==> config.mk <==
export PLATFORM = asap7
export DESIGN_NAME = prio_encoder_rr
export DESIGN_NICKNAME = d
export VERILOG_FILES = /design/src/rtl/enc_pkg.sv /design/src/rtl/prio_find.sv /design/src/rtl/prio_encoder_rr.sv
export SDC_FILE = /design/constraint.sdc
export NUM_CORES = 1
export LEC_CHECK = 0
export ABC_AREA = 0
export BUFFER_PORTS_ARGS = -buffer_cell BUFx4_ASAP7_75t_R
export CAP_MARGIN = 5
export CORE_MARGIN = 1
export CORE_UTILIZATION = 40
export CORNER = BC
export DETAILED_ROUTE_END_ITERATION = 12
export HOLD_SLACK_MARGIN = 10.0
export PLACE_DENSITY = 0.59
export SETUP_SLACK_MARGIN = 30.0
export SLEW_MARGIN = 30
export SYNTH_ARGS = -nofsm -noshare
export SYNTH_HDL_FRONTEND = slang
export SYNTH_HIERARCHICAL = 1
export SYNTH_MINIMUM_KEEP_SIZE = 0
export SYNTH_SLANG_ARGS = --single-unit
export TNS_END_PERCENT = 20
==> constraint.sdc <==
# times in ps, capacitances in fF
create_clock -name clk -period 320 [get_ports clk]
set_input_delay 32 -clock clk [delete_from_list [all_inputs] [get_ports clk]]
set_output_delay 32 -clock clk [all_outputs]
set_load 1 [all_outputs]
==> src/rtl/enc_pkg.sv <==
// Shared definitions for the request encoder family: selection modes and
// code-width helper.
package enc_pkg;

  typedef enum logic {
    MODE_FIXED = 1'b0,
    MODE_RR    = 1'b1
  } mode_e;

  localparam int N_MIN = 2;
  localparam int N_MAX = 256;

  // Code width for n request lines, never narrower than one bit.
  function automatic int clog2_min1(input int n);
    return (n < 2) ? 1 : $clog2(n);
  endfunction

endpackage

==> src/rtl/prio_find.sv <==
// Combinational find-first-set over a vector, starting the search at i_start
// and wrapping modulo N. Reports whether any bit is set and its index.
module prio_find
  import enc_pkg::*;
#(
  parameter  int N = 8,
  localparam int W = clog2_min1(N)
) (
  input  logic [N-1:0] i_vec,
  input  logic [W-1:0] i_start,
  output logic         o_found,
  output logic [W-1:0] o_idx
);

  logic [N-1:0] w_rot;
  logic [W-1:0] w_pos;

  // Rotate the vector so that bit i_start lands at position 0 (modulo N).
  always_comb begin
    w_rot = '0;
    for (int unsigned i = 0; i < N; i++) begin
      int unsigned j;
      j = i + 32'(i_start);
      if (j >= N) j = j - N;
      w_rot[i] = i_vec[j[W-1:0]];
    end
  end

  // Lowest set position of the rotated vector; scanning downwards lets the
  // lowest hit overwrite any higher one.
  always_comb begin
    w_pos = '0;
    for (int unsigned i = N; i > 0; i--) begin
      if (w_rot[i-1]) w_pos = W'(i - 1);
    end
  end

  // Undo the rotation to recover the absolute index.
  always_comb begin
    int unsigned sum;
    o_found = |i_vec;
    sum     = 32'(w_pos) + 32'(i_start);
    if (sum >= N) sum = sum - N;
    o_idx   = W'(sum);
  end

endmodule

==> src/rtl/prio_encoder_rr.sv <==
// Registered N-to-log2(N) request encoder. Request pulses are captured into a
// pending vector; one index per accepted transfer is emitted on a valid/ready
// stream, chosen by fixed priority (lowest index) or round-robin.
module prio_encoder_rr
  import enc_pkg::*;
#(
  parameter  int    N    = 8,
  parameter  mode_e MODE = MODE_FIXED,
  localparam int    W    = clog2_min1(N)
) (
  input  logic         clk,
  input  logic         rst,
  input  logic [N-1:0] req,
  input  logic         out_ready,
  output logic         out_valid,
  output logic [W-1:0] out_code,
  output logic         out_multi,
  output logic [N-1:0] pending
);

  if (N < N_MIN || N > N_MAX) begin : g_bad_n
    $error("prio_encoder_rr: N=%0d outside legal range 2..256", N);
  end

  logic [N-1:0] r_pending;
  logic         r_valid;
  logic [W-1:0] r_code;
  logic         r_multi;
  logic [W-1:0] r_last;

  logic [N-1:0] w_cand;
  logic [N-1:0] w_onehot;
  logic         w_slot_free;
  logic         w_found;
  logic         w_multi;
  logic [W-1:0] w_start;
  logic [W-1:0] w_grant;

  // Candidate set, free output slot and more-than-one-candidate detect.
  always_comb begin
    w_cand      = r_pending | req;
    w_slot_free = !r_valid || out_ready;
    w_multi     = |(w_cand & (w_cand - N'(1)));
  end

  // Search origin: one past the last grant in round-robin, index 0 otherwise.
  always_comb begin
    w_start = '0;
    if (MODE == MODE_RR) begin
      w_start = (r_last == W'(N - 1)) ? '0 : r_last + 1'b1;
    end
  end

  prio_find #(
    .N(N)
  ) u_find (
    .i_vec   (w_cand),
    .i_start (w_start),
    .o_found (w_found),
    .o_idx   (w_grant)
  );

  // One-hot mask of the bit being granted, cleared from pending on grant.
  always_comb begin
    w_onehot = N'(1) << w_grant;
  end

  // Pending vector and output register: grant when the slot is free,
  // otherwise hold the output and keep accumulating requests.
  always_ff @(posedge clk or posedge rst) begin
    if (rst) begin
      r_pending <= '0;
      r_valid   <= 1'b0;
      r_code    <= '0;
      r_multi   <= 1'b0;
    end else if (w_slot_free) begin
      if (w_found) begin
        r_code    <= w_grant;
        r_valid   <= 1'b1;
        r_multi   <= w_multi;
        r_pending <= w_cand & ~w_onehot;
      end else begin
        r_valid   <= 1'b0;
        r_pending <= w_cand;
      end
    end else begin
      r_pending <= w_cand;
    end
  end

  // Round-robin pointer: remembers the most recent grant; reset to N-1 so
  // the first search starts at index 0.
  always_ff @(posedge clk or posedge rst) begin
    if (rst) begin
      r_last <= W'(N - 1);
    end else if (MODE == MODE_RR && w_slot_free && w_found) begin
      r_last <= w_grant;
    end
  end

  assign out_valid = r_valid;
  assign out_code  = r_code;
  assign out_multi = r_multi;
  assign pending   = r_pending;

endmodule

==> asap7_excerpts/config.mk <==
# Excerpt of asap7/config.mk
# The design's config.mk overrides what is set with ?=.
export DONT_USE_CELLS          = *x1p*_ASAP7* *xp*_ASAP7*
export DONT_USE_CELLS          += SDF* ICG*
export IO_PLACER_H             ?= M4
export IO_PLACER_V             ?= M5
export MIN_ROUTING_LAYER       ?= M2
export MIN_CLK_ROUTING_LAYER   ?= M4
export MAX_ROUTING_LAYER       ?= M7
==> asap7_excerpts/tech.lef <==
# Excerpt of asap7/lef/asap7_tech_1x_201209.lef
LAYER M2
  TYPE ROUTING ;
  DIRECTION HORIZONTAL ;
  WIDTH 0.018 ;
  PITCH 0.045 0.036 ;
END M2
LAYER M3
  TYPE ROUTING ;
  DIRECTION VERTICAL ;
  PITCH 0.036 ;
  WIDTH 0.018 ;
END M3
LAYER M4
  TYPE ROUTING ;
  DIRECTION HORIZONTAL ;
  PITCH 0.048 ;
  WIDTH 0.024 ;
END M4
LAYER M5
  TYPE ROUTING ;
  DIRECTION VERTICAL ;
  PITCH 0.048 ;
  WIDTH 0.024 ;
END M5
LAYER M6
  TYPE ROUTING ;
  DIRECTION HORIZONTAL ;
  PITCH 0.064 ;
  WIDTH 0.032 ;
END M6
LAYER M7
  TYPE ROUTING ;
  DIRECTION VERTICAL ;
  PITCH 0.064 ;
  WIDTH 0.032 ;
  TYPE ROUTING ;
  DIRECTION VERTICAL ;
END M7
# Excerpt of asap7/lef/asap7sc7p5t_28_R_1x_220121a.lef
SITE asap7sc7p5t
  CLASS CORE ;
  SIZE 0.054 BY 0.270 ;
END asap7sc7p5t
==> asap7_excerpts/setRC.tcl <==
# Excerpt of asap7/setRC.tcl
# kohm/um and fF/um, for estimates until the routed wires are extracted.
set_layer_rc -layer M2 -resistance 4.62311E-02 -capacitance 1.84542E-01
set_layer_rc -layer M3 -resistance 3.63251E-02 -capacitance 1.53955E-01
set_layer_rc -layer M4 -resistance 2.03083E-02 -capacitance 1.89434E-01
set_layer_rc -layer M5 -resistance 1.93005E-02 -capacitance 1.71593E-01
set_layer_rc -layer M6 -resistance 1.18619E-02 -capacitance 1.76146E-01
set_layer_rc -layer M7 -resistance 1.25311E-02 -capacitance 1.47030E-01
set_wire_rc -signal -resistance 3.23151E-02 -capacitance 1.73323E-01
set_wire_rc -clock -resistance 5.13971E-02 -capacitance 1.44549E-01
==> asap7_excerpts/cells.lib <==
/* An excerpt, not the whole library; the values are those that the flow read. Cells: for some kinds
   of gate, the type with the most instances after synthesis of the first run. Some cells of the
   worst setup path after synthesis of the first run are included. Delay tables are given for some
   arcs of that path, cut to the rows and columns near its slews and loads. Where several tables fit
   an arc's edges, the slowest sets its delay; tables that set no delay on this path are left out.
   Further tables are examples, with their first few index points only. Units and nominal
   conditions, the same in each file, are given once. Other cells, attributes and tables are
   omitted. */
/* asap7/lib/NLDM/asap7sc7p5t_INVBUF_RVT_FF_nldm_220122.lib.gz */
library (asap7sc7p5t_INVBUF_RVT_FF_nldm_211120) {
  delay_model : table_lookup;
  capacitive_load_unit (1,ff);
  leakage_power_unit : "1pW";
  time_unit : "1ps";
  voltage_unit : "1V";
  nom_temperature : 0;
  nom_voltage : 0.77;
  operating_conditions (PVT_0P77V_0C) {
    process : 1;
    temperature : 0;
    voltage : 0.77;
  }
  lu_table_template (delay_template_7x7_x1) {
    variable_1 : input_net_transition;
    variable_2 : total_output_net_capacitance;
  }
  cell (INVx1_ASAP7_75t_R) {
    area : 0.04374;
    leakage_power () {
      value : 32.6162;
    }
    pin (Y) {
      direction : output;
      function : "!A";
      timing () {
        related_pin : "A";
        timing_sense : negative_unate;
        timing_type : combinational;
        cell_fall (delay_template_7x7_x1) {
          index_1 ("10, 20, 40, 80");
          index_2 ("1.44, 2.88");
          values ( \
            "7.93671, 11.3697", \
            "10.1602, 14.3589", \
            "13.0167, 18.6943", \
            "16.525, 24.021" \
          );
        }
      }
    }
    pin (A) {
      direction : input;
      capacitance : 0.683716;
    }
  }
}
/* asap7/lib/NLDM/asap7sc7p5t_OA_RVT_FF_nldm_211120.lib.gz */
library (asap7sc7p5t_OA_RVT_FF_nldm_211120) {
  lu_table_template (delay_template_7x7_x1) {
    variable_1 : input_net_transition;
    variable_2 : total_output_net_capacitance;
  }
  power_lut_template (power_template_7x7_x1) {
    variable_1 : input_transition_time;
    variable_2 : total_output_net_capacitance;
  }
  cell (OA21x2_ASAP7_75t_R) {
    area : 0.10206;
    leakage_power () {
      value : 118.393;
    }
    pin (Y) {
      direction : output;
      function : "(A1 * B) + (A2 * B)";
      timing () {
        related_pin : "B";
        timing_sense : positive_unate;
        timing_type : combinational;
        when : "(A1 * !A2)";
        cell_fall (delay_template_7x7_x1) {
          index_1 ("10, 20");
          index_2 ("1.44, 2.88, 5.76");
          values ( \
            "14.1212, 16.2854, 20.017", \
            "17.225, 19.4093, 23.1649" \
          );
        }
      }
      internal_power () {
        related_pin : "B";
        when : "(!A1 * A2)";
        rise_power (power_template_7x7_x1) {
          index_1 ("5, 10");
          index_2 ("1.44, 2.88");
          values ( \
            "0.2211, 0.231332", \
            "0.215092, 0.224645" \
          );
        }
      }
    }
    pin (A1) {
      direction : input;
      capacitance : 0.618357;
    }
    pin (A2) {
      direction : input;
      capacitance : 0.64849;
    }
    pin (B) {
      direction : input;
      capacitance : 0.636321;
    }
  }
}
/* asap7/lib/NLDM/asap7sc7p5t_SIMPLE_RVT_FF_nldm_211120.lib.gz */
library (asap7sc7p5t_SIMPLE_RVT_FF_nldm_250407) {
  lu_table_template (delay_template_7x7) {
    variable_1 : input_net_transition;
    variable_2 : total_output_net_capacitance;
  }
  cell (NAND2x1_ASAP7_75t_R) {
    area : 0.08748;
    pin (Y) {
      direction : output;
      function : "(!A) + (!B)";
      timing () {
        related_pin : "A";
        timing_sense : negative_unate;
        timing_type : combinational;
        cell_rise (delay_template_7x7) {
          index_1 ("10, 20");
          index_2 ("1.44, 2.88, 5.76");
          values ( \
            "11.4082, 15.3268, 23.0008", \
            "14.6909, 18.764, 26.4519" \
          );
        }
      }
    }
    pin (A) {
      direction : input;
      capacitance : 1.07898;
    }
    pin (B) {
      direction : input;
      capacitance : 1.08055;
    }
  }
  cell (OR2x2_ASAP7_75t_R) {
    area : 0.08748;
    cell_leakage_power : 106.799;
    leakage_power () {
      value : 106.799;
    }
    pin (Y) {
      direction : output;
      function : "(A) + (B)";
      timing () {
        related_pin : "A";
        timing_sense : positive_unate;
        timing_type : combinational;
        cell_rise (delay_template_7x7) {
          index_1 ("5, 10, 20");
          index_2 ("1.44, 2.88");
          values ( \
            "14.2837, 16.639", \
            "15.8444, 18.1936", \
            "18.7859, 21.135" \
          );
        }
      }
    }
    pin (A) {
      direction : input;
      capacitance : 0.574119;
    }
    pin (B) {
      direction : input;
      capacitance : 0.572042;
    }
  }
}
/* asap7/lib/NLDM/asap7sc7p5t_SEQ_RVT_FF_nldm_220123.lib */
library (asap7sc7p5t_SEQ_RVT_FF_nldm_220123) {
  lu_table_template (delay_template_7x7) {
    variable_1 : input_net_transition;
    variable_2 : total_output_net_capacitance;
  }
  power_lut_template (passive_power_template_7x1) {
    variable_1 : input_transition_time;
  }
  cell (DFFASRHQNx1_ASAP7_75t_R) {
    area : 0.37908;
    leakage_power () {
      value : 190.671;
    }
    pin (QN) {
      direction : output;
      function : "IQN";
      timing () {
        related_pin : "CLK";
        timing_sense : non_unate;
        timing_type : rising_edge;
        cell_fall (delay_template_7x7) {
          index_1 ("5, 10, 20");
          index_2 ("0.72, 1.44");
          values ( \
            "36.5224, 40.4407", \
            "38.0546, 41.9779", \
            "40.8568, 44.7739" \
          );
        }
      }
    }
    pin (CLK) {
      direction : input;
      capacitance : 0.503152;
      internal_power () {
        when : "(!D * !RESETN * !SETN * !QN)";
        rise_power (passive_power_template_7x1) {
          index_1 ("5, 10, 20");
          values ( \
            "0.3345, 0.32966, 0.324972" \
          );
        }
      }
    }
    pin (D) {
      direction : input;
      capacitance : 0.623429;
    }
    pin (RESETN) {
      direction : input;
      capacitance : 0.802909;
    }
    pin (SETN) {
      direction : input;
      capacitance : 1.16446;
    }
    ff (IQN,IQNN) {
      clear : "!SETN";
      clocked_on : "CLK";
      next_state : "!D";
      preset : "!RESETN";
    }
  }
}
### Word level (Yosys, flattened, before mapping)

Cells that the tools add are included.

| word-level totals | value |
|---|---|
| flip-flop bits (word level) | 13 |
| input bits | 11 |
| output and inout port bits | 13 |
| word-level logic and storage cells | 29 |

| cells by class | value |
|---|---|
| add/subtract/negate cells | 2 |
| magnitude comparators | 1 |
| shift-type cells | 1 |
| multiplexer cells | 12 |
| bitwise logic cells | 4 |
| reductions and logical operators | 5 |

Operator list:

| kind | number |
|---|---|
| 2-to-1 mux 3 bit | 9 |
| AND 8 bit | 2 |
| 2-to-1 mux 8 bit | 2 |
| OR reduction 8 bit | 2 |
| inverter 8 bit | 1 |
| OR 8 bit | 1 |
| << shifter 1 x 3 -> 8 bit, first input constant | 1 |
| subtractor 8 x 1 -> 8 bit, second input constant | 1 |
| greater-or-equal comparator 3 x 4 -> 1 bit, second input constant | 1 |
| subtractor 3 x 1 -> 3 bit, second input constant | 1 |
| AND reduction 2 bit | 1 |
| logical NOT 1 bit | 1 |
| logical OR 1 bit | 1 |
| 2-to-1 mux 1 bit | 1 |

### Logic depth before layout (Yosys ltp)

Gate-level depths: netlist of the first run.

| logic depth | value |
|---|---|
| word-level depth | 16 |
| mapped depth | 16 |
| gate-level depth less buffers | 15 |

### Cells and area by module

The synthesis of the first run kept the hierarchy.

Modules (own cells, without submodules):

| module | instances | cells an instance | area each (sq um) | seq. area each (sq um) |
|---|---|---|---|---|
| prio_find | 1 | 99 | 11.197 | 0.000 |
| prio_encoder_rr | 1 | 84 | 10.833 | 4.928 |

### Least setup slack after synthesis of the first run

No wires, ideal clock.

| timing path | value |
|---|---|
| path type | reg2reg |
| start | register r_pending[4] (netlist: pending[4]) |
| end | register r_pending[3] (netlist: pending[3]) |
| setup time | 14.7 ps |
| data arrival time | 262.2 ps |
| required time | 305.3 ps |
| path slack | 43.1 ps |
| stages on the path, launching flop included | 14 |
| buffers on the path | 1 |
| period minus slack after synthesis | 276.9 ps |
| cell sequence | DFFASRHQNx1 > INVx2 > OR2x2 > BUFx2 > INVx1 > OA211x2 > OR3x1 > OA21x2 > OA211x2 > OA21x2 > FAx1 > INVx1 > NAND2x1 > OA21x2 |

| between the ends | value |
|---|---|
| cells in the longest elaborated chain, start to end | 13 |
| elaborated cells between the ends (all ways) | 15 |
| those cells by class | 1 x add/sub; 1 x order compare; 1 x shift; 8 x mux; 3 x bitwise; 1 x reduce/logical |

Ends and longest elaborated chain:

| what | RTL line | source |
|---|---|---|
| start: declaration | prio_encoder_rr.sv:25 | `logic [N-1:0] r_pending;` |
| start signal: assignment | prio_encoder_rr.sv:81 | `r_pending <= w_cand & ~w_onehot;` |
| start signal: assignment | prio_encoder_rr.sv:84 | `r_pending <= w_cand;` |
| start signal: assignment | prio_encoder_rr.sv:87 | `r_pending <= w_cand;` |
| OR 8 bit (*) | prio_encoder_rr.sv:41 | `w_cand = r_pending \| req;` |
| net w_cand[4] | prio_encoder_rr.sv:31 | `logic [N-1:0] w_cand;` |
| 2-to-1 mux 3 bit (*) (5 in a row) | prio_find.sv:34 | `if (w_rot[i-1]) w_pos = W'(i - 1);` |
| greater-or-equal comparator 3 x 4 -> 1 bit or subtractor 3 x 1 -> 3 bit (tied branches) | prio_find.sv:43 | `if (sum >= N) sum = sum - N;` |
| 2-to-1 mux 3 bit (*) | prio_find.sv:43 |  |
| net w_grant[1] | prio_encoder_rr.sv:37 | `logic [W-1:0] w_grant;` |
| << shifter 1 x 3 -> 8 bit (*) | prio_encoder_rr.sv:65 | `w_onehot = N'(1) << w_grant;` |
| inverter 8 bit (*) | prio_encoder_rr.sv:81 |  |
| AND 8 bit (*) | prio_encoder_rr.sv:81 |  |
| 2-to-1 mux 8 bit (*) | prio_encoder_rr.sv:77 | `if (w_found) begin` |
| 2-to-1 mux 8 bit (*) | prio_encoder_rr.sv:76 | `end else if (w_slot_free) begin` |

The timed path passes the listed nets; every way through them passes the cells marked *.
A chain may end at the register's enable or synchronous reset.

### Worst setup path after layout of the first run

| timing path | value |
|---|---|
| start | register r_pending[4] (netlist: pending[4]) |
| end | register r_pending[7] (netlist: pending[7]) |

| between the ends | value |
|---|---|
| cells in the longest elaborated chain, start to end | 13 |
| elaborated cells between the ends (all ways) | 15 |
| those cells by class | 1 x add/sub; 1 x order compare; 1 x shift; 8 x mux; 3 x bitwise; 1 x reduce/logical |

Ends and longest elaborated chain:

| what | RTL line |
|---|---|
| OR 8 bit (*) | prio_encoder_rr.sv:41 |
| 2-to-1 mux 3 bit (*) (5 in a row) | prio_find.sv:34 |
| greater-or-equal comparator 3 x 4 -> 1 bit or subtractor 3 x 1 -> 3 bit (tied branches) | prio_find.sv:43 |
| 2-to-1 mux 3 bit (*) | prio_find.sv:43 |
| net w_grant[1] | prio_encoder_rr.sv:37 |
| << shifter 1 x 3 -> 8 bit (*) | prio_encoder_rr.sv:65 |
| inverter 8 bit (*) | prio_encoder_rr.sv:81 |
| AND 8 bit (*) | prio_encoder_rr.sv:81 |
| 2-to-1 mux 8 bit (*) | prio_encoder_rr.sv:77 |
| 2-to-1 mux 8 bit (*) | prio_encoder_rr.sv:76 |

Marked as above.

### Use of the excerpt's cells after synthesis of the first run

Instances and area:

| cell | number | total area (sq um) |
|---|---|---|
| OA21x2 | 18 | 1.837 |
| INVx1 | 18 | 0.787 |
| OR2x2 | 14 | 1.225 |
| DFFASRHQNx1 | 13 | 4.928 |
| NAND2x1 | 12 | 1.050 |
| other types (38) | 108 | 12.203 |
| total | 183 | 22.030 |

### Slew, load and delay along the worst setup path after synthesis of the first run

No wires, ideal clock.

| launch | value |
|---|---|
| path type | reg2reg |
| clock arrival at the launching flip-flop | 0.0 ps |

Arcs:

| cell | timing arc | transitions | slew at the input (ps) | fanout | output load (fF) | arc delay (ps) |
|---|---|---|---|---|---|---|
| DFFASRHQNx1 | CLK->QN | rise->fall | 0.0 | 1 | 1.32 | 38.3 |
| INVx2 | A->Y | fall->rise | 18.3 | 3 | 2.22 | 9.5 |
| OR2x2 | A->Y | rise->rise | 11.3 | 1 | 0.58 | 14.8 |
| BUFx2 | A->Y | rise->rise | 5.5 | 5 | 4.39 | 17.5 |
| INVx1 | A->Y | rise->fall | 16.0 | 3 | 1.79 | 10.2 |
| OA211x2 | A2->Y | fall->fall | 12.6 | 1 | 0.61 | 22.8 |
| OR3x1 | B->Y | fall->fall | 7.7 | 2 | 1.23 | 21.6 |
| OA21x2 | B->Y | fall->fall | 11.1 | 3 | 2.22 | 15.6 |
| OA211x2 | C->Y | fall->fall | 10.0 | 1 | 0.62 | 27.0 |
| OA21x2 | A1->Y | fall->fall | 9.2 | 1 | 1.65 | 18.2 |
| FAx1 | CI->SN | fall->rise | 8.6 | 1 | 0.68 | 17.7 |
| INVx1 | A->Y | rise->fall | 24.3 | 3 | 2.30 | 13.5 |
| NAND2x1 | A->Y | fall->rise | 16.7 | 4 | 2.48 | 16.5 |
| OA21x2 | A1->Y | rise->rise | 22.0 | 1 | 0.62 | 19.1 |

| at the end point | value |
|---|---|
| data arrival time | 262.2 ps |
| required time | 305.3 ps |
| path slack | 43.1 ps |

==> impl_summary.md, run 1 <==
Setup path
The biggest cell delay along the critical path is 44 ps. The highest net fanout along the worst path is 5. The nature of the critical path startpoint is a register.

The endpoint of the worst-slack reg-to-reg timing path is pending[7]$_DFF_PP0_. Data arrives at the worst endpoint at 300 ps. The signal on the critical path passes through INVx2, OR2x2, INVx1, OA211x2, OR3x1, OA21x2, OA211x2, OA21x2, FAx1, INVx1, NAND2x1, OA21x2. The critical path launch point is pending[4]$_DFF_PP0_. The startpoint identified for the worst register-to-register timing path is pending[4]$_DFF_PP0_. Data on the critical path is required at its endpoint by 337 ps. The most common cell type on the critical path is OA21x2. The category of the worst setup path capture point is a register. Counting cells, the worst reg-to-reg path comes to 12.

The critical path in this run is classified as reg2reg. The worst setup slack for register-to-register paths is 37 ps. The cell with the biggest individual delay on the critical path is DFFASRHQNx1.

Placement
The number of I/O port buffers is 23. Routability-driven placement finished with a final weighted congestion of 0.5162. The placed wire-length estimate is 365.2 um.

Timing
The number of hold violations in the final report is 0. The ratio of final minimum period to clock period is 0.8834. The number of pins exceeding their max-slew limit in the final report was 0. For the pin with the worst max-slew slack, the measured transition is 81.66 ps. The normalized max-slew margin is 0.7448. For the final database, setup skew stands at 2.590 ps. Across all hold checks on the routed design, the worst slack comes to 21.77 ps.

Setup repair after global routing left no endpoint under its margin. The fmax is 3.537 GHz. The total negative slack for setup checks is 0 ps. The count of endpoints failing setup in the final report is 0. The routed design could run at a clock period as short as 282.7 ps.

Synth
The largest area contributor in the synthesized netlist is DFFASRHQNx1. The number of warning messages in the yosys log is 33. The unique cell type count in the Yosys netlist is 43. Counting instances in the post-synthesis netlist gives the leading cell types as INVx1, OA21x2, OR2x2, DFFASRHQNx1, NAND2x1. The share of Yosys cell area claimed by the top area cell type is 0.2237. The synthesized design contains 13 register bits. The share of flip-flops with an asynchronous set or reset is 1.000. In the synthesized netlist the dominant register cell turns out to be DFFASRHQNx1. Of the total synthesized cell area, the portion taken by full adders, half adders and majority gates is 0.01522. By area, the combinational part of the netlist is dominated by compound AO/OA/AOI/OAI gates.

In the post-synthesis netlist, the biggest area contributors are DFFASRHQNx1, OA21x2, OA211x2. Of the total synthesized cell area, the portion taken by AND, OR, NAND and NOR gates is 0.2766. After synthesis the cells add up to 22.03 um2. The xor and xnor area share after synthesis is 0.04434.

The number of instances in the synthesized netlist is 183. The compound-cell area share of the yosys netlist is 0.3216. The mean cell area of the mapped netlist is 0.1204 um2.

Of the synthesized area, sequential elements account for 0.2237.

Clock network
Clock-pin slew was measured on the worst setup and hold paths at 18 ps. CTS saw 13 sinks. In this run, post-CTS hold repair placed 0 buffers. The number of gates given a new drive strength after cts is 0. Counting the buffers created by CTS gives 3. The maximum count of clock buffers along a single path is 2. The TritonCTS clock tree is built. For the worst-skew pair, the clock arrives at the later sink with an insertion delay of 31 ps. The buffers inserted during post-CTS setup optimization is 0. The number of levels in the clock H-tree is 1. The tree is rooted in a BUFx2.

Route
After detailed routing, the average wire length per cell comes to 1.680 um. After detailed routing, the total wire length is 457 um. The detailed-routing iteration count for the pre-antenna-repair pass is 4.

The routed layout has 1709 vias. The residual antenna-violating net count after detailed routing is 0. In the routed layout, each cell is associated on average with a via count of 6.283. After detailed routing, the number of remaining DRC violations is 0.

The count of routing violations after the opening detailed-route iteration is 44.

Power
The combinational fraction of design power is 0.552. The total design power is 0.0002418 W. Of the total power, registers draw 0.297. The power density over cell area is 9329 mW/mm2. The clock group share of total power is 0.151. The maximum resistive drop on vdd is 1.535 mV. The analysis attributes to cell leakage a power of 16.15 nW. The design internal power is 0.0001489 W. The net load switching power is 0.00009293 W. Of the total power, the share spent switching nets is 0.3842.

Global route
Entering global routing, the biggest net connects 28 pins. The sum of overflow across all layers after global routing is 0. Across every metal layer, demand over resource in global routing totals 0.06519. The via count of the first global-routing pass is 1558. The global-route wire length before repair is 730 um.

Floorplan
The number of top-level pins is 24. The initial core utilization is 0.4115. The number of placement rows is 27. The overall die height is 9.421 um. The area of the die is 88.76 um2. The area inside the core boundary is 53.54 um2.

The die is 9.421 um wide.

Cells and area
In the final layout, the share of cells above drive strength 1 is 0.4404. From synthesis to final layout, the design area changed by 17.67%. The repair_antennas step left the layout with diodes totalling 0. The number of nets in the final layout is 231.

Min path
The min-delay analysis places its worst path in the category in2async.

Job
The max-capacitance violation count is 0.

Status
The run finished with clean final reports.
state kept, by name, indices dropped and copies added (netlist names):
signal / cells
pending: 8
out_code: 3
out_multi: 1
out_valid: 1
cells in the final DEF, fill, tap and decap left out, drive strengths merged, types with 4 or more instances in the layout:
| cell | count |
|---|---|
| AND2 | 7 |
| AO21 | 4 |
| AOI21 | 5 |
| BUF | 27 |
| DFFASRHQN | 13 |
| INV | 26 |
| NAND2 | 13 |
| NOR2 | 5 |
| OA21 | 18 |
| OA211 | 11 |
| OAI21 | 6 |
| OR2 | 14 |
| OR3 | 8 |
| OR4 | 5 |
| TIEHI | 13 |
| TIELO | 10 |
| XNOR2 | 5 |
worst max path at each step:
stage / depth (start not counted) / slack [ps] / end
after floorplan: 13 / 43 / pending[3]$_DFF_PP0_
after global placement: 11 / 47 / pending[6]$_DFF_PP0_
after detailed placement: 12 / 44 / pending[3]$_DFF_PP0_
after CTS: 12 / 41 / pending[7]$_DFF_PP0_
after global routing: 12 / 30 / pending[7]$_DFF_PP0_
final: 12 / 37 / pending[7]$_DFF_PP0_
cells by family after synthesis:
family | after synthesis
flip-flops | 13
adder cells (fa/ha/maj) | 2
other | 2
AO/OA/AOI/OAI | 58
AND/OR/NAND/NOR | 63
buffers and inverters | 39
XOR/XNOR | 6
routing by layer:
metal,part of all wire,wire [um],vias up,track usage
M1,-,-,680,-
M2,0.39,177,955,0.1384
M3,0.53,243,58,0.1416
M4,0.042,19,16,0.007452
M5,0.035,16,0,0.02532
M6,0,0,0,0
M7,0,0,-,0
layout make-up:
| class | count | area [um2] |
|---|---|---|
| Fill cell | 302 | 27.61 |
| Multi-Input combinational cell | 129 | 14.49 |
| Sequential cell | 13 | 4.928 |
| Timing Repair Buffer | 23 | 2.347 |
| Tap cell | 54 | 1.575 |
| Inverter | 26 | 1.283 |
| Tie cell | 23 | 1.006 |
| Clock buffer | 4 | 0.2916 |
power by group through the flow:
stage | Clock, W | Combinational (W) | Sequential (W)
finish | 0.0000365 | 0.000133 | 0.0000719
global route | 0.0000396 | 0.000140 | 0.0000721
CTS | 0.0000371 | 0.000132 | 0.0000719
detailed placement | 0 | 0.000131 | 0.0000735
global placement | 0 | 0.000130 | 0.0000735
floorplan | 0 | 0.000110 | 0.0000731
stage by stage:
step                instance area [um2]  cells  setup WS (ps)    util
detailed placement                25.63    268          43.75  0.4788
global route                      25.92    272          30.22  0.4842
finish                            25.92    272          37.31  0.4842
CTS                               25.92    272          40.80  0.4842
floorplan                         22.95    204          43.11       -
global placement                  25.63    268          47.06  0.4788
critical path: cells and delay by family, from the launching register on:
family	cells	cell delay [ps]
AO/OA/AOI/OAI	5	107
adder cells (fa/ha/maj)	1	18
buffers and inverters	3	36
flip-flops	1	44
AND/OR/NAND/NOR	3	62
(Power assumes the default switching activity.)
==> run 2, diff against run 1 <==
Settings changed: CTS_BUF_LIST set to BUFx8_ASAP7_75t_R.
==> run 2 against run 1 <==
- critical path depth did not move
- die area stayed put
- utilization increased by 0.52 points
- routed wire length grew 0.44%
- via count is 1.2% higher
- critical path type unchanged
- global-route usage up 0.067 points
- non-clock buffer count did not move
- flip-flop and latch count unchanged
- combinational power about the same
- setup slack gained 2.9 ps
- final area grew 1.1%
==> impl_summary.md, run 2 (synthesis results as in run 1) <==
Status
The flow ran to the end, and the final reports show no timing, DRC or antenna violations.

Global route
The via count of the first global-routing pass was 1558. The global-route wire length before repair is 733 um. The total overflow left after global routing is 0. Entering global routing, the biggest net connects 28 pins.

The combined global-route utilization of all metal layers is 0.06586.

Timing
For the final routed database, the setup TNS stands at 0 ps. The worst hold margin is 21.59 ps. For the pin with the worst max-slew slack, the measured transition is 79.97 ps. The count of endpoints failing setup in the final report is 0. The ratio of final minimum period to clock period is 0.8742.

Static timing analysis puts the maximum clock frequency at 3.575 GHz. The number of hold violations in the final report is 0. The worst clock skew is 1.193 ps. The number of pins exceeding their max-slew limit in the final report is 0.

In this run the tightest slew margin relative to its limit is 0.7501. Setup repair after global routing left no endpoint under its margin. The worst path in the final design needs a cycle of 279.7 ps, including I/O delays and setup.

Setup path
The signal on the critical path passes through INVx2, OR2x2, INVx1, OA211x2, OR3x1, OA21x2, OA211x2, OA21x2, FAx1, INVx1, NAND2x1, OA21x2. The critical path in this run is classified as reg2reg. The number of buffers and inverters on the critical path is 3. The category of the worst setup path capture point is a register. In this run the critical register-to-register path is launched from pending[4]$_DFF_PP0_. The most common cell type on the critical path is OA21x2. The cell count of the worst reg-to-reg path is 12.

The worst setup slack for register-to-register paths is 40 ps. At the worst endpoint, the arrival time is 299 ps. The highest net fanout along the worst path is 5. The worst setup path is launched from a register.

On the critical path the largest part of the delay comes from compound AO/OA/AOI/OAI gates. The required time at the worst-slack endpoint is 339 ps. The largest single stage delay on the critical path is 41 ps. The endpoint of the worst-slack reg-to-reg timing path is pending[7]$_DFF_PP0_. The slowest stage of the critical path is the DFFASRHQNx1 cell.

Route
The detailed-route wire length is 459 um. The residual antenna-violating net count after detailed routing is 0. Dividing the detail-routed wire length by the instance count gives 1.688 um. The pre-antenna-repair detailed-routing pass consisted of 3 iterations.

The residual DRC count is 0. In this run, the number of DRC markers left after iteration 0 of detailed routing was 47. The via count is 1729. Using the TritonRoute via totals, the vias-per-cell ratio works out to 6.357.

Floorplan
The overall die height is 9.421 um. The core region is 53.54 um2. Pin placement for this block handled 24 I/O pins.

The number of placement rows is 27. The initial core utilization is 0.4115. The die is 9.421 um wide. The die covers 88.76 um2.

Power
The maximum resistive drop on vdd is 1.607 mV. The leakage power summed over all cells is 16.45 nW. The power density over cell area is 10340 mW/mm2.

Clock network
The tree built by TritonCTS fans out to 13 sinks. The TritonCTS clock tree is built. In this run, post-CTS hold repair placed 0 buffers. CTS placed an instance of BUFx8 at the clock tree root. The number of gates given a new drive strength after cts is 0. The number of levels in the clock H-tree is 1. The maximum count of clock buffers along a single path is 2.

Post-CTS timing repair inserted 0 buffers for setup. The total clock buffers created by CTS is 3. After clock tree synthesis, the clock-pin slew on the worst setup and hold paths is 9 ps. Clock latency on the worst-skew pair, taken at its later pin, is 33 ps.

Job
Max-cap violations in this run came to 0.

Cells and area
The net count of the finished layout is 231. The ratio of cells with drive above 1 in the final layout is 0.4358. The post-synthesis to final-layout area growth is 18.93%. The number of inserted diodes is 0. The most frequent standard cell in the layout excluding fill and tap cells is BUFx4.

The utilization after layout is 0.4894. The register with the most flip-flops in the layout has 8 of them. Fill cells in the final layout number 299. In the layout the commonest cells are BUFx4, INVx1, OA21x2.

Placement
The number of I/O port buffers is 23. The global placer's final weighted congestion is 0.5162. Summed over all nets, the half-perimeter wirelength after detailed placement is 365.2 um.

Min path
The worst min-delay path class is in2async.
[run 2: changes by cell type in the layout (fill, tap and decap cells not counted), sizes merged]
cell  change
INV       +1
BUF       -1
[run 2: layer usage]
layer	wire length [um]	GRT usage	up-vias	part of all wire
M1	-	-	680	-
M2	173	0.1394	968	0.38
M3	244	0.1416	64	0.53
M4	24	0.008850	17	0.052
M5	16	0.02678	0	0.035
M6	0	0	0	0
M7	0	0	-	0
[run 2: stage by stage]
step           setup slack (ps)  total power, W  area (um2)  std cells
4_1_cts                   42.33       0.0002695       26.20        272
5_1_grt                   32.37       0.0002803       26.20        272
3_3_place_gp              47.06       0.0002040       25.63        268
6_report                  40.26       0.0002708       26.20        272
2_1_floorplan             43.11       0.0001828       22.95        204
3_5_place_dp              43.75       0.0002048       25.63        268
[run 2: how the worst max path moves through the flow]
stage / startpoint / endpoint / depth (start not counted)
6_report: pending[4]$_DFF_PP0_ / pending[7]$_DFF_PP0_ / 12
5_1_grt: pending[4]$_DFF_PP0_ / pending[7]$_DFF_PP0_ / 12
4_1_cts: pending[4]$_DFF_PP0_ / pending[7]$_DFF_PP0_ / 12
3_5_place_dp: pending[4]$_DFF_PP0_ / pending[3]$_DFF_PP0_ / 12
3_3_place_gp: pending[1]$_DFF_PP0_ / pending[6]$_DFF_PP0_ / 11
2_1_floorplan: pending[4]$_DFF_PP0_ / pending[3]$_DFF_PP0_ / 13
[run 2: layout make-up]
cell class	instances	area [um2]	area share
inverter	26	1.283	0.04897
clock buffer	3	0.5249	0.02003
multi-input combinational	129	14.49	0.5531
tie	23	1.006	0.03840
sequential	13	4.928	0.1881
tap	54	1.575	0.06010
timing repair buffer	23	2.347	0.08959
clock inverter	1	0.04374	0.001669
[run 2: power by group]
group	internal (W)	leakage [nW]	switching (W)	total [W]
logic	0.0000646	14.3	0.0000688	0.000133
clock network	0.0000431	0.473	0.0000219	0.0000650
registers	0.0000682	1.66	0.00000417	0.0000724
total	0.000176	16.4	0.0000949	0.000271
[run 2: worst register-to-register path, stage delays in order (launching register included)]
cell and delay, ps:
DFFASRHQNx1 41, INVx2 9, OR2x2 21, INVx1 13, OA211x2 24, OR3x1 22, OA21x2 17, OA211x2 28
OA21x2 18, FAx1 18, INVx1 15, NAND2x1 19, OA21x2 20
